[src/rtl/lcd_reader.sv]
// lcd_reader: HD44780-style read-cycle engine.
// Performs a read (LCD_RW=1) of either the busy-flag/address byte (RS=0) or a
// DDRAM/CGRAM data byte (RS=1). In poll mode it re-reads the busy flag until
// it clears or POLL_MAX extra reads have been made.
//
// Ports:
//   iCLK      system clock
//   iRST      asynchronous reset, active-high
//   iRS       register select for the read, sampled at start
//   iPoll     busy-poll request, sampled at start, honoured only when iRS=0
//   iStart    rising edge launches a transaction (ignored while busy)
//   oDone     transaction complete, held until the next accepted start
//   oTimeout  poll ended with busy flag still set, valid with oDone
//   oBusy     block owns the LCD bus
//   oDATA     last byte sampled from the LCD
//   LCD_DATA  LCD data pins (input path from pad)
//   LCD_RW    1 during a transaction
//   LCD_EN    enable strobe
//   LCD_RS    latched register select
module lcd_reader #(
  parameter int unsigned CLK_Divide = 16,
  parameter int unsigned SETUP      = 2,
  parameter int unsigned HOLD       = 2,
  parameter int unsigned POLL_MAX   = 255
) (
  input  logic       iCLK,
  input  logic       iRST,
  input  logic       iRS,
  input  logic       iPoll,
  input  logic       iStart,
  output logic       oDone,
  output logic       oTimeout,
  output logic       oBusy,
  output logic [7:0] oDATA,
  input  logic [7:0] LCD_DATA,
  output logic       LCD_RW,
  output logic       LCD_EN,
  output logic       LCD_RS
);

  typedef enum logic [2:0] {StIdle, StSetup, StEnHi, StHold, StCheck} state_e;

  localparam logic [7:0] SetupLast = 8'(SETUP - 1);
  localparam logic [7:0] EnLast    = 8'(CLK_Divide - 1);
  localparam logic [7:0] HoldLast  = 8'(HOLD - 1);
  localparam logic [7:0] PollMax   = 8'(POLL_MAX);

  state_e     state_q, state_d;
  logic [7:0] cnt_q, cnt_d;
  logic [7:0] poll_cnt_q, poll_cnt_d;
  logic       poll_q, poll_d;
  logic       start_prev_q;
  logic       done_q, done_d;
  logic       timeout_q, timeout_d;
  logic       busy_q, busy_d;
  logic [7:0] data_q, data_d;
  logic       rw_q, rw_d;
  logic       en_q, en_d;
  logic       rs_q, rs_d;
  logic       start_edge;

  assign start_edge = iStart & ~start_prev_q;

  always_comb begin
    state_d    = state_q;
    cnt_d      = cnt_q;
    poll_cnt_d = poll_cnt_q;
    poll_d     = poll_q;
    done_d     = done_q;
    timeout_d  = timeout_q;
    busy_d     = busy_q;
    data_d     = data_q;
    rw_d       = rw_q;
    en_d       = en_q;
    rs_d       = rs_q;
    unique case (state_q)
      StIdle: begin
        if (start_edge) begin
          poll_d     = iPoll & ~iRS;
          rs_d       = iRS;
          rw_d       = 1'b1;
          busy_d     = 1'b1;
          done_d     = 1'b0;
          timeout_d  = 1'b0;
          poll_cnt_d = 8'd0;
          cnt_d      = 8'd0;
          state_d    = StSetup;
        end
      end
      StSetup: begin
        if (cnt_q == SetupLast) begin
          cnt_d   = 8'd0;
          en_d    = 1'b1;
          state_d = StEnHi;
        end else begin
          cnt_d = cnt_q + 8'd1;
        end
      end
      StEnHi: begin
        if (cnt_q == EnLast) begin
          // Sample on the same edge EN falls, so the pad is read while EN is still high.
          cnt_d   = 8'd0;
          en_d    = 1'b0;
          data_d  = LCD_DATA;
          state_d = StHold;
        end else begin
          cnt_d = cnt_q + 8'd1;
        end
      end
      StHold: begin
        if (cnt_q == HoldLast) begin
          cnt_d   = 8'd0;
          state_d = StCheck;
        end else begin
          cnt_d = cnt_q + 8'd1;
        end
      end
      StCheck: begin
        if (poll_q && data_q[7] && (poll_cnt_q < PollMax)) begin
          poll_cnt_d = poll_cnt_q + 8'd1;
          state_d    = StSetup;
        end else begin
          timeout_d = poll_q & data_q[7];
          done_d    = 1'b1;
          busy_d    = 1'b0;
          rw_d      = 1'b0;
          state_d   = StIdle;
        end
      end
      default: state_d = StIdle;
    endcase
  end

  always_ff @(posedge iCLK or posedge iRST) begin
    if (iRST) begin
      state_q      <= StIdle;
      cnt_q        <= 8'd0;
      poll_cnt_q   <= 8'd0;
      poll_q       <= 1'b0;
      start_prev_q <= 1'b0;
      done_q       <= 1'b0;
      timeout_q    <= 1'b0;
      busy_q       <= 1'b0;
      data_q       <= 8'h00;
      rw_q         <= 1'b0;
      en_q         <= 1'b0;
      rs_q         <= 1'b0;
    end else begin
      state_q      <= state_d;
      cnt_q        <= cnt_d;
      poll_cnt_q   <= poll_cnt_d;
      poll_q       <= poll_d;
      start_prev_q <= iStart;
      done_q       <= done_d;
      timeout_q    <= timeout_d;
      busy_q       <= busy_d;
      data_q       <= data_d;
      rw_q         <= rw_d;
      en_q         <= en_d;
      rs_q         <= rs_d;
    end
  end

  assign oDone    = done_q;
  assign oTimeout = timeout_q;
  assign oBusy    = busy_q;
  assign oDATA    = data_q;
  assign LCD_RW   = rw_q;
  assign LCD_EN   = en_q;
  assign LCD_RS   = rs_q;

endmodule
[config.mk]
export PLATFORM = ihp-sg13g2
export DESIGN_NAME = lcd_reader
export DESIGN_NICKNAME = d
export VERILOG_FILES = /design/src/rtl/lcd_reader.sv
export SDC_FILE = /design/constraint.sdc
export NUM_CORES = 1
export LEC_CHECK = 0
export BUFFER_PORTS_ARGS = -buffer_cell sg13g2_buf_2
export CELL_PAD_IN_SITES_DETAIL_PLACEMENT = 0
export CELL_PAD_IN_SITES_GLOBAL_PLACEMENT = 1
export CORE_AREA = 20 20 105 108
export DETAILED_ROUTE_END_ITERATION = 7
export DIE_AREA = 0 0 125 128
export PLACE_DENSITY_LB_ADDON = 0.1
export SETUP_SLACK_MARGIN = 0.3
export SLEW_MARGIN = 20
export SYNTH_ARGS = -nofsm -noshare
export SYNTH_HDL_FRONTEND = slang
export SYNTH_SLANG_ARGS = --single-unit
[constraint.sdc]
create_clock -name iCLK -period 2.3 [get_ports iCLK]
set_clock_uncertainty 0.1 [all_clocks]
set_input_delay 0.115 -clock iCLK [delete_from_list [all_inputs] [get_ports iCLK]]
set_output_delay 0.115 -clock iCLK [all_outputs]
set_load 0.005 [all_outputs]
* Word-level counts from Yosys, hierarchy flattened
Cells that the tools add are included.
** Word-level totals
- Register bits after elaboration :: 34
- Input port bits :: 13
- Output and inout bits :: 14
- Word-level logic and storage cells :: 68
** Operators by class
- Add/sub/neg operators :: 2
- Order comparisons :: 1
- Equality and inequality tests :: 12
- Multiplexer cells :: 23
- Bitwise gates (word level) :: 5
- Reduce and logical (&&, ||, !) cells :: 14
** Operators with widths (count)
- $mux 8 :: 4
- $pmux 8 s3 :: 1
- $add 8x1->8 const B :: 2
- $pmux 8 s2 :: 1
- $pmux 3 s5 :: 1
- $mux 3 :: 4
- $ne 2x2->1 const B :: 6
- $reduce_and 3->1 :: 3
- $eq 8x1->1 const B :: 1
- $eq 8x4->1 const B :: 1
- $lt 8x8->1 const B :: 1
- $mux 1 :: 8
- $pmux 1 s2 :: 4
- $eq 3x2->1 const B :: 2
- $reduce_and 2->1 :: 3
- $reduce_and 4->1 :: 1
- $reduce_bool 2->1 :: 2
- $and 1x1->1 :: 3
- $eq 3x1->1 const B :: 1
- $eq 3x3->1 const B :: 1
- $logic_not 3->1 :: 1
- $reduce_bool 3->1 :: 1
- $logic_and 1x1->1 :: 2
- $not 1->1 :: 2
- $reduce_or 2->1 :: 1

* Logic depth before layout (Yosys ltp)
Gate-level depths: netlist (run 1).
- Depth in word-level cells :: 4
- Mapped depth :: 6
- Mapped depth without buffers :: 4

* Worst setup path after synthesis (run 1)
No wires, ideal clock.
- Kind :: register to register
- Start :: register cnt_q[2]
- End :: register data_q[7], in the netlist oDATA[7]
- Library setup time :: 0.122 ns
- Arrival time :: 0.896 ns
- Data required time :: 2.078 ns
- Setup slack :: 1.183 ns
- Stages on the path, launching flop included :: 5
- Path buffers :: 1
- Clock period less this slack :: 1.117 ns
- Cells stage by stage :: dfrbpq_1 -> nand4_1 -> nor4_2 -> buf_8 -> mux2_1
** On the way
- Word-level cells in the longest chain between the ends :: 2
** Ends and longest elaborated chain
- start: declaration :: RTL line 49 : logic [7:0] cnt_q, cnt_d;
- start signal: assignment :: RTL line 150 : cnt_q <= cnt_d;
- $eq 8x4->1 :: RTL line 100 : if (cnt_q == EnLast) begin
- $reduce_and 2->1 (no source line)
- end signal: assignment :: RTL line 157 : data_q <= data_d;
- end: declaration :: RTL line 56 : logic [7:0] data_q, data_d;
No other way between the ends.
A chain may end at the register's enable or synchronous reset.

* Worst setup path in the final report (run 1)
- Start :: register poll_cnt_q[2]
- End :: register poll_cnt_q[2]
** On the way
- Word-level cells in the longest chain between the ends :: 4
- Elaborated cells on any way between the ends :: 7
- Those cells by class :: add/sub (1); order compare (1); eq/ne (1); mux (2); reduce/logical (2)
** Ends and longest elaborated chain
- start: declaration :: RTL line 50 : logic [7:0] poll_cnt_q, poll_cnt_d;
- start signal: assignment :: RTL line 151 : poll_cnt_q <= poll_cnt_d;
- $lt 8x8->1 :: RTL line 119 : if (poll_q && data_q[7] && (poll_cnt_q < PollMax)) begin
- $logic_and 1x1->1 :: RTL line 119
- $ne 2x2->1 (no source line)
- $reduce_and 3->1 (no source line)
Parallel ways exist; a longest one is shown, timed or not. The select of a mux whose other input is x is not followed.

==> results of run 1 <==
-- stage by stage --
stage | worst slack, ns | total power, W | hold WS, ns
finish | 0.858 | 0.00110 | 0.0487
global route | 0.735 | 0.00114 | 0.0308
CTS | 0.835 | 0.00111 | 0.00124
detailed placement | 0.851 | 0.000808 | 0.122
global placement | 0.906 | 0.000807 | 0.119
floorplan | 1.18 | 0.000794 | 0.0472
-- sequential cells by signal, indices dropped and copies added, names as in the netlist, 3 cells and up --
name,cells
state_q,3
cnt_q,8
oDATA,8
poll_cnt_q,8
-- report_power, final --
| group | switching, W | internal, W |
|---|---|---|
| Sequential | 0.00000162 | 0.000774 |
| Combinational | 0.0000136 | 0.0000195 |
| Clock | 0.000145 | 0.000151 |
-- final cells by class --
cell class                      instances  area (um2)  share of cell area
Inverter                                7        38.1              0.0105
Clock buffer                            9         131              0.0359
Sequential cell                        34        1670               0.458
Clock inverter                          6        32.7             0.00898
Timing Repair Buffer                   47         479               0.132
Multi-Input combinational cell        122        1290               0.355
-- layer usage --
metal	share of wire	wire, um	track usage
Metal5	0	0	0
Metal4	0.0042	23	0
Metal3	0.43	2360	0.0777
Metal2	0.57	3160	0.136
-- worst reg2reg max path, stage by stage, from the launching register on --
cell and delay (ns):
dfrbpq_1 0.25, nand4_1 0.19, o21ai_1 0.34, buf_1 0.23, or4_1 0.13, nand4_1 0.08
-- timing repair --
item                                   in CTS  in global routing
hold buffers                                9                  1
setup endpoints to repair                   0                  0
endpoints found under the hold margin       9                  1
setup buffers                               0                  0
-- cell families after synthesis --
| family | after synthesis | synth area share |
|---|---|---|
| and+or+nand+nor | 81 | 0.252 |
| DFF | 34 | 0.533 |
| AOI/OAI and AO/OA | 27 | 0.0807 |
| buffers and inverters | 17 | 0.0535 |
| muxes | 13 | 0.0755 |
| xor gates and xnor gates | 1 | 0.00465 |
-- placed cells by master, fill, tap and decap left out, types with 6 or more instances in the layout --
| master | count |
|---|---|
| dlygate4sd3_1 | 10 |
| nand3_1 | 12 |
| nand2_1 | 13 |
| o21ai_1 | 14 |
| nor2b_1 | 6 |
| inv_1 | 13 |
| nor2_1 | 10 |
| buf_1 | 11 |
| buf_2 | 26 |
| a21oi_1 | 10 |
| mux2_1 | 13 |
| dfrbpq_1 | 34 |
| buf_4 | 9 |
-- how the worst max path moves through the flow --
stage | startpoint | end | slack [ns] | cells after the start
2_1_floorplan | cnt_q[2] | oDATA[7] | 1.18 | 4
3_3_place_gp | poll_cnt_q[2] | poll_cnt_q[2] | 0.91 | 5
3_5_place_dp | cnt_q[0] | oDATA[1] | 0.85 | 4
4_1_cts | cnt_q[2] | oDATA[3] | 0.83 | 4
5_1_grt | cnt_q[3] | oDATA[3] | 0.73 | 4
6_report | poll_cnt_q[2] | poll_cnt_q[2] | 0.86 | 5
==> impl_metrics.csv, run 1 <==
group,metric,value,unit
timing,setup_viol,0,
timing,max_clock_freq,694,MHz
floorplan,initial_utilization,0.444,
pwr,leakage,231,nW
timing,setup_tns,0,ns
timing,finalCriticalPeriod,1.44,ns
global_route,grt_pass1_vias,1466,
setup_path,critPathKind,"reg -> reg",
timing,maxSlewViolCount,0,
synth,ys_seq_elements,34,
cts,cts_tree,"built",
timing,grt_setup_unrepaired,"false",
global_route,grtUsageTotal,0.0514,
setup_path,reg2reg_to,"poll_cnt_q[2]",
cts,cts_sinks,34,
placement,port_buffers,26,
setup_path,cpPeakStageDelay,0.34,ns
worst_hold_path,hold_class,"in -> reg",
setup_path,cp_slowest_cell,"o21ai_1",
floorplan,die_w,125,um
setup_path,worstPathRequired,2.29,ns
cts,clk_pin_slew,0.04,ns
setup_path,rrSetupSlack,0.86,ns
worst_hold_path,whs_path_depth,3,
route,num_vias,1376,
synth,syn_avg_cell_area,18.0,um2
route,drc_errors,0,
floorplan,io-pin-count,27,
timing,worst_pin_slew,0.457,ns
worst_hold_path,min_to,"poll_q",
route,drt-pass1-iter-count,4,
synth,synth_top_cell_area_share,0.533,
synth,syn_nets,186,
setup_path,cp_cell_sequence,"nand4_1 -> o21ai_1 -> buf_1 -> or4_1 -> nand4_1",
setup_path,cp-start-kind,"flip-flop",
setup_path,cpMostUsedCell,"nand4_1",
global_route,grt_max_degree,9,
pwr,ir_drop,3.07,mV
placement,placed_cell_area,3310,um2
cts,ctsResizeCount,0,
synth,yosysSeqAreaShare,0.533,
route,viasPerCell,6.12,
route,ant_nets,0,
synth,yosysTopAreaCell,"dfrbpq_1",
floorplan,tapCellCount,0,
timing,fin_crit_sh,0.627,
finish,drive_above_1_share,0.169,
setup_path,ff2ff_path_depth,5,
floorplan,num_rows,22,
setup_path,crit_fanout,8,
setup_path,reg2reg_from,"poll_cnt_q[2]",
synth,synth_area,3120,um2
setup_path,arrival,1.44,ns
synth,synth_ff_type,"dfrbpq_1",
global_route,antenna_found_initial,0,
synth,syn_inst,173,
cts,numCtsBuffers,9,
placement,gp_congestion,0.497,
synth,synthTopCellsByArea,"dfrbpq_1, mux2_1, o21ai_1",
worst_hold_path,worstHoldStart,"iPoll",
timing,drv_fanout,0,
floorplan,die_h,128,um
finish,fin_nets,234,
flow_run,max-cap-violations,0,
finish,antenna_cells,0,
cts,clk_path_buf_depth,2,
finish,final_area,3640,um2
setup_path,critPathTopFamily,"simple AND/OR/NAND/NOR gates",
finish,final_util,0.518,
run_status,status,"finished, final reports clean",
finish,stdcell_count,225,
cts,cts_max_level,3,
synth,ys_types,28,
route,drt_iter0_drc,64,
global_route,grt_pass1_wl,9050,um
synth,synth_commonest_cells,"dfrbpq_1, o21ai_1, mux2_1, nand2_1, nand3_1",
setup_path,crit_buf_inv,1,
setup_path,worstSetupEndpointType,"flip-flop",
route,wirelength,5540,um
placement,place_hpwl,4040,um
timing,hold_violations,0,
pwr,power.density,304,nW/um2
placement,dp.cells,200,
cts,clk_latency,0.22,ns
floorplan,core,7030,um2
finish,fillers,397,
finish,area_growth,16.4,%
synth,yosys_warnings,1,
floorplan,die_area,16000,um2
global_route,grt.overflow.total,0,
synth,synth_most_common_cell,"dfrbpq_1",
cts,root_buffer,"buf_4",
timing,slew_headroom,0.818,
route,routedWlPerCell,24.6,um
Power figures use the tool's default switching activity.
==> inputs of run 2 (changes only) <==
--- a/config.mk
+++ b/config.mk
@@ -5,12 +5,13 @@
 export SDC_FILE = /design/constraint.sdc
 export NUM_CORES = 1
 export LEC_CHECK = 0
+export ABC_AREA = 1
 export BUFFER_PORTS_ARGS = -buffer_cell sg13g2_buf_2
 export CELL_PAD_IN_SITES_DETAIL_PLACEMENT = 0
 export CELL_PAD_IN_SITES_GLOBAL_PLACEMENT = 1
-export CORE_AREA = 20 20 105 108
+export CORE_AREA = 20 20 104 107
 export DETAILED_ROUTE_END_ITERATION = 7
-export DIE_AREA = 0 0 125 128
+export DIE_AREA = 0 0 124 127
 export PLACE_DENSITY_LB_ADDON = 0.1
 export SETUP_SLACK_MARGIN = 0.3
 export SLEW_MARGIN = 20
==> constraint.sdc (replaced) <==
create_clock -name iCLK -period 1.44 [get_ports iCLK]
set_clock_uncertainty 0.1 [all_clocks]
set_input_delay 0.072 -clock iCLK [delete_from_list [all_inputs] [get_ports iCLK]]
set_output_delay 0.072 -clock iCLK [all_outputs]
set_load 0.005 [all_outputs]
==> run 2 against run 1 <==
  * Synthesized cell count is 9.2% higher
  * Cell count is 25% higher
  * Worst hold slack better by 0.028 ns
  * Via count is 9.1% higher
  * Setup slack worse by 0.58 ns
  * Clock power is 58% higher
  * Sequential power is 61% higher
  * Sequential share of layout area is 4.2 points lower
  * Critical path type unchanged
  * Largest cell class unchanged
==> impl_metrics.csv, run 2 <==
group,metric,value,unit
setup_path,ff2ff_path_depth,5,
setup_path,cp-start-kind,"flip-flop",
run_status,status,"finished, final reports clean",
synth,synth_commonest_cells,"nand2_1, dfrbpq_1, inv_1, nor2_1, nand3_1",
timing,slew_headroom,0.900,
cts,clk_latency,0.22,ns
global_route,grt_pass1_wl,9010,um
route,viasPerCell,5.32,
global_route,antenna_found_initial,0,
worst_hold_path,hold_class,"in -> async",
finish,area_growth,35.0,%
floorplan,core,6950,um2
floorplan,die_w,124,um
finish,final_common_cell,"buf_1",
synth,synth_ff_type,"dfrbpq_1",
finish,register_area,1680,um2
synth,ys_seq_elements,34,
synth,synth_top_cell_area_share,0.557,
global_route,grtUsageTotal,0.0520,
placement,port_buffers,26,
finish,drive_above_1_share,0.294,
pwr,power.density,439,nW/um2
floorplan,num_rows,22,
timing,hold_ws,0.0769,ns
cts,root_buffer,"buf_4",
finish,multi_input_area,1300,um2
setup_path,critPathLaunch,"cnt_q[2]",
timing,max_clock_freq,864,MHz
finish,antenna_cells,0,
route,wirelength,5960,um
timing,maxSlewViolCount,0,
pwr,leakage,200,nW
timing,hold_violations,0,
setup_path,crit_fanout,8,
synth,syn_nets,202,
floorplan,tapCellCount,0,
global_route,grt.overflow.total,0,
finish,fin_nets,291,
setup_path,arrival,1.16,ns
timing,worst_pin_slew,0.250,ns
finish,final_cell_mix,"buf_1, nand2_1, buf_2, dfrbpq_1, inv_1",
placement,gp_congestion,0.469,
synth,syn_inst,189,
cts,cts_tree,"built",
flow_run,max-cap-violations,0,
route,wl_metal3,2270,um
route,num_vias,1501,
route,drc_errors,0,
floorplan,initial_utilization,0.431,
setup_path,reg2reg_from,"cnt_q[2]",
floorplan,die_h,127,um
floorplan,die_area,15700,um2
route,drt_iter0_drc,59,
timing,drv_fanout,0,
setup_path,worstPathRequired,1.44,ns
cts,cts_sinks,34,
synth,syn_avg_cell_area,15.8,um2
timing,setup_tns,0,ns
timing,setup_viol,0,
timing,setup_slack,0.283,ns
route,metal4_length,118,um
setup_path,worstSetupEndpointType,"flip-flop",
global_route,grt_max_degree,9,
timing,fin_crit_sh,0.804,
placement,pre_cts_slack,0.106,ns
synth,yosysSeqAreaShare,0.557,
setup_path,critPathKind,"reg -> reg",
synth,ys_types,21,
finish,final_area,4040,um2
cts,clk_path_buf_depth,2,
route,routedWlPerCell,21.1,um
timing,grt_setup_unrepaired,"true",
synth,synth_most_common_cell,"nand2_1",
route,drt-pass1-iter-count,4,
global_route,grt_pass1_vias,1510,
cts,numCtsBuffers,9,
finish,fillers,394,
route,ant_nets,0,
synth,synthTopCellsByArea,"dfrbpq_1, nand2_1, mux2_1",
route,wl_metal2,3570,um
pwr,ir_drop,8.37,mV
synth,synth_area,2990,um2
synth,yosysTopAreaCell,"dfrbpq_1",
placement,place_hpwl,3920,um
floorplan,io-pin-count,27,
timing,finalCriticalPeriod,1.16,ns
synth,yosys_warnings,1,
placement,placed_cell_area,3310,um2
cts,clk_pin_slew,0.04,ns
cts,cts_max_level,3,
run 2: worst max-delay path, stage by stage (launching register included):
cell and delay (ns):
dfrbpq_2 0.20, nand3_1 0.13, nor2_2 0.14, nand3_1 0.18, buf_8 0.14, mux2_1 0.14
run 2: path summary, 6_finish.rpt:
check	end	slack (ns)
worst max-delay path	oDATA[2]	0.28
max in group asynchronous	poll_q	0.79
worst max register to register	oDATA[2]	0.28
min in group iCLK	oTimeout	0.20
worst min-delay path	oDATA[3]	0.08
worst min register to register	oTimeout	0.20
run 2: through the flow:
step	total power, W	cells	util
CTS	0.00179	267	0.556
global route	0.00184	282	0.582
detailed placement	0.00130	224	0.476
finish	0.00177	282	0.582
floorplan	0.00127	189	-
global placement	0.00130	224	0.476
run 2: metal layers:
layer   GRT usage  vias to the layer above  part of all wire
Metal1          -                      828                 -
Metal4          0                        0             0.020
Metal2      0.141                      651              0.60
Metal5          0                        -                 0
Metal3     0.0760                       22              0.38
run 2: cell families after synthesis:
group,after synthesis,synth area share
simple gates,106,0.297
flops,34,0.557
mux,8,0.0485
compound gates,16,0.0503
buf+inv,25,0.0479
run 2: timing repair:
| action | 4_1_cts | 5_1_grt |
|---|---|---|
| setup buffers | 17 | 15 |
| endpoints found under the setup margin | 30 | 32 |
| gates cloned | 0 | 0 |
| hold endpoints to repair | 11 | 0 |
| resized for setup | 20 | 20 |
| pin swaps | 10 | 11 |
| hold buffers | 11 | 0 |
run 2: area by class of cell:
type	count	share of cell area
Multi-Input combinational cell	130	0.321
Clock buffer	9	0.0323
Sequential cell	34	0.416
Clock inverter	6	0.00809
Inverter	21	0.0292
Timing Repair Buffer	82	0.193
run 2: report_power, final:
part	internal (W)	switching, W
sequential	0.00124	0.00000394
clock	0.000241	0.000227
combinational	0.0000365	0.0000236
total	0.00152	0.000255
==> inputs of run 3 (changes only) <==
--- a/config.mk
+++ b/config.mk
@@ -5,13 +5,13 @@
 export SDC_FILE = /design/constraint.sdc
 export NUM_CORES = 1
 export LEC_CHECK = 0
-export ABC_AREA = 1
+export ABC_AREA = 0
 export BUFFER_PORTS_ARGS = -buffer_cell sg13g2_buf_2
 export CELL_PAD_IN_SITES_DETAIL_PLACEMENT = 0
 export CELL_PAD_IN_SITES_GLOBAL_PLACEMENT = 1
-export CORE_AREA = 20 20 104 107
+export CORE_AREA = 20 20 109 112
 export DETAILED_ROUTE_END_ITERATION = 7
-export DIE_AREA = 0 0 124 127
+export DIE_AREA = 0 0 129 132
 export PLACE_DENSITY_LB_ADDON = 0.1
 export SETUP_SLACK_MARGIN = 0.3
 export SLEW_MARGIN = 20
==> constraint.sdc (replaced) <==
create_clock -name iCLK -period 0.96 [get_ports iCLK]
set_clock_uncertainty 0.1 [all_clocks]
set_input_delay 0.048 -clock iCLK [delete_from_list [all_inputs] [get_ports iCLK]]
set_output_delay 0.048 -clock iCLK [all_outputs]
set_load 0.005 [all_outputs]
==> run 3 against run 2 <==
  * The flow now finishes with violations (setup timing)
  * Clock power increased by 54%
  * Global-route usage grew 0.67 points
  * Register-to-register slack got worse by 0.46 ns
  * Clock-buffer cell count unchanged
  * Non-clock buffer count increased by 57
  * Sequential share of layout area decreased by 5.5 points
  * Setup slack got worse by 0.46 ns
  * Critical path type unchanged
  * Largest power group unchanged
==> impl_metrics.csv, run 3 (synthesized netlist as in run 1, its figures left out) <==
group,metric,value,unit
finish,fin_nets,326,
placement,dp.cells,254,
route,drt_iter0_drc,75,
pwr,switching_share,0.150,
setup_path,cpPeakStageDelay,0.22,ns
timing,maxSlewViolCount,0,
setup_path,worstPathRequired,0.97,ns
timing,worst_pin_slew,0.229,ns
setup_path,critPathKind,"reg -> reg",
pwr,leakage,223,nW
timing,max_clock_freq,876,MHz
route,num_vias,1751,
pwr,power_frac_seq,0.694,
floorplan,die_h,132,um
floorplan,die_area,17000,um2
global_route,grt_pass1_wl,10900,um
route,routedWlPerCell,22.2,um
floorplan,num_rows,23,
finish,multi_input_area,1360,um2
setup_path,critPathTopFamily,"simple AND/OR/NAND/NOR gates",
cts,clk_latency,0.22,ns
timing,hold_violations,0,
timing,drv_fanout,0,
placement,place_hpwl,4800,um
finish,final_common_cell,"buf_1",
run_status,violations,"setup timing",
timing,slew_headroom,0.909,
setup_path,cp-start-kind,"flip-flop",
setup_path,reg2reg_to,"oDATA[0]",
pwr,comb_power_share,0.038,
setup_path,worstSetupEndpointType,"flip-flop",
floorplan,tapCellCount,0,
setup_path,reg2reg_from,"cnt_q[5]",
timing,setup_slack,-0.181,ns
finish,area_growth,50.5,%
run_status,status,"complete, but fails checks",
global_route,antenna_found_initial,0,
placement,port_buffers,26,
route,viasPerCell,5.52,
pwr,clockPowerShare,0.268,
setup_path,crit_buf_inv,1,
setup_path,rrSetupSlack,-0.18,ns
timing,setup_tns,-4.29,ns
cts,numCtsBuffers,9,
flow_run,max-cap-violations,0,
setup_path,ff2ff_path_depth,4,
floorplan,die_w,129,um
route,drt-pass1-iter-count,4,
pwr,power.density,573,nW/um2
floorplan,initial_utilization,0.404,
pwr,ir_drop,3.66,mV
pwr,p_sw,0.000404,W
finish,final_cell_mix,"buf_1, buf_2, dfrbpq_2, dfrbpq_1",
floorplan,io-pin-count,27,
timing,setup_viol,33,
setup_path,cp_cell_sequence,"or4_1 -> nor4_2 -> buf_8 -> mux2_1",
setup_path,arrival,1.15,ns
finish,fillers,416,
global_route,grt_pass1_vias,1738,
placement,pre_cts_slack,-0.194,ns
placement,gp_congestion,0.456,
timing,finalCriticalPeriod,1.14,ns
cts,cts_tree,"built",
finish,drive_above_1_share,0.309,
cts,clk_pin_slew,0.04,ns
global_route,grt.overflow.total,0,
route,drc_errors,0,
cts,cts_max_level,3,
pwr,total_power,0.00269,W
pwr,internal_power,0.00229,W
setup_path,crit_fanout,8,
finish,register_area,1700,um2
floorplan,core,7720,um2
setup_path,cp_slowest_cell,"nor4_2",
cts,clk_path_buf_depth,2,
route,wirelength,7030,um
cts,root_buffer,"buf_4",
timing,fin_crit_sh,1.19,
cts,cts_sinks,34,
global_route,grt_max_degree,9,
finish,stdcell_count,317,
finish,antenna_cells,0,
worst_hold_path,hold_class,"in -> async",
route,ant_nets,0,
timing,grt_setup_unrepaired,"true",
global_route,grtUsageTotal,0.0586,
run 3: cell count changes in the layout (fill, tap and decap cells not counted), moves of 9 or more:
cell | previous run | this run
inv_1 | 25 | 12
buf_1 | 38 | 71
buf_2 | 30 | 39
dfrbpq_1 | 25 | 16
o21ai_1 | 5 | 14
nand2_1 | 31 | 13
dfrbpq_2 | 9 | 18
nand2_2 | 14 | 0
buf_8 | 1 | 14
run 3: worst register-to-register path, stage delays in order, from the launching register on:
cell and delay, ns:
dfrbpq_2 0.19, or4_1 0.21, nor4_2 0.22, buf_8 0.14, mux2_1 0.16
run 3: routing by layer:
metal | GRT usage | wire [um] | vias up
Metal5 | 0 | 0 | -
Metal4 | 0 | 226 | 0
Metal3 | 0.0867 | 2750 | 42
Metal2 | 0.155 | 4050 | 785
Metal1 | - | - | 924
run 3: power groups by stage:
stage	clock network, W	registers [W]	logic, W
2_1_floorplan	0	0.00188	0.0000233
3_3_place_gp	0	0.00188	0.0000602
6_report	0.000722	0.00187	0.000101
5_1_grt	0.000813	0.00187	0.000111
4_1_cts	0.000741	0.00187	0.0000926
3_5_place_dp	0	0.00188	0.0000612
run 3: worst max path at each step:
stage / startpoint / end / depth (start not counted)
CTS: cnt_q[5] / oDATA[0] / 4
global route: cnt_q[4] / oDATA[0] / 4
finish: cnt_q[5] / oDATA[0] / 4
global placement: cnt_q[7] / oDATA[1] / 4
floorplan: poll_cnt_q[0] / LCD_RW / 6
detailed placement: cnt_q[7] / oDATA[0] / 4
run 3: what timing repair did:
action,CTS,global route
pin swaps,19,18
endpoints found under the setup margin,40,48
resized for setup,30,21
hold buffers,12,0
setup buffers,18,18
hold endpoints to repair,14,0
run 3: cell type report:
type / count / share of cell area
Clock buffer: 9 / 0.0278
Inverter: 7 / 0.00849
Clock inverter: 6 / 0.00695
Sequential cell: 34 / 0.361
Timing Repair Buffer: 139 / 0.306
Multi-Input combinational cell: 122 / 0.290
run 3: per-stage QoR:
| step | utilization | hold WS (ns) | area (um2) |
|---|---|---|---|
| detailed placement | 0.493 | 0.122 | 3800 |
| CTS | 0.576 | 0.145 | 4450 |
| global route | 0.609 | 0.156 | 4700 |
| global placement | 0.493 | 0.118 | 3800 |
| finish | 0.609 | 0.156 | 4700 |
| floorplan | - | -0.0198 | 3190 |
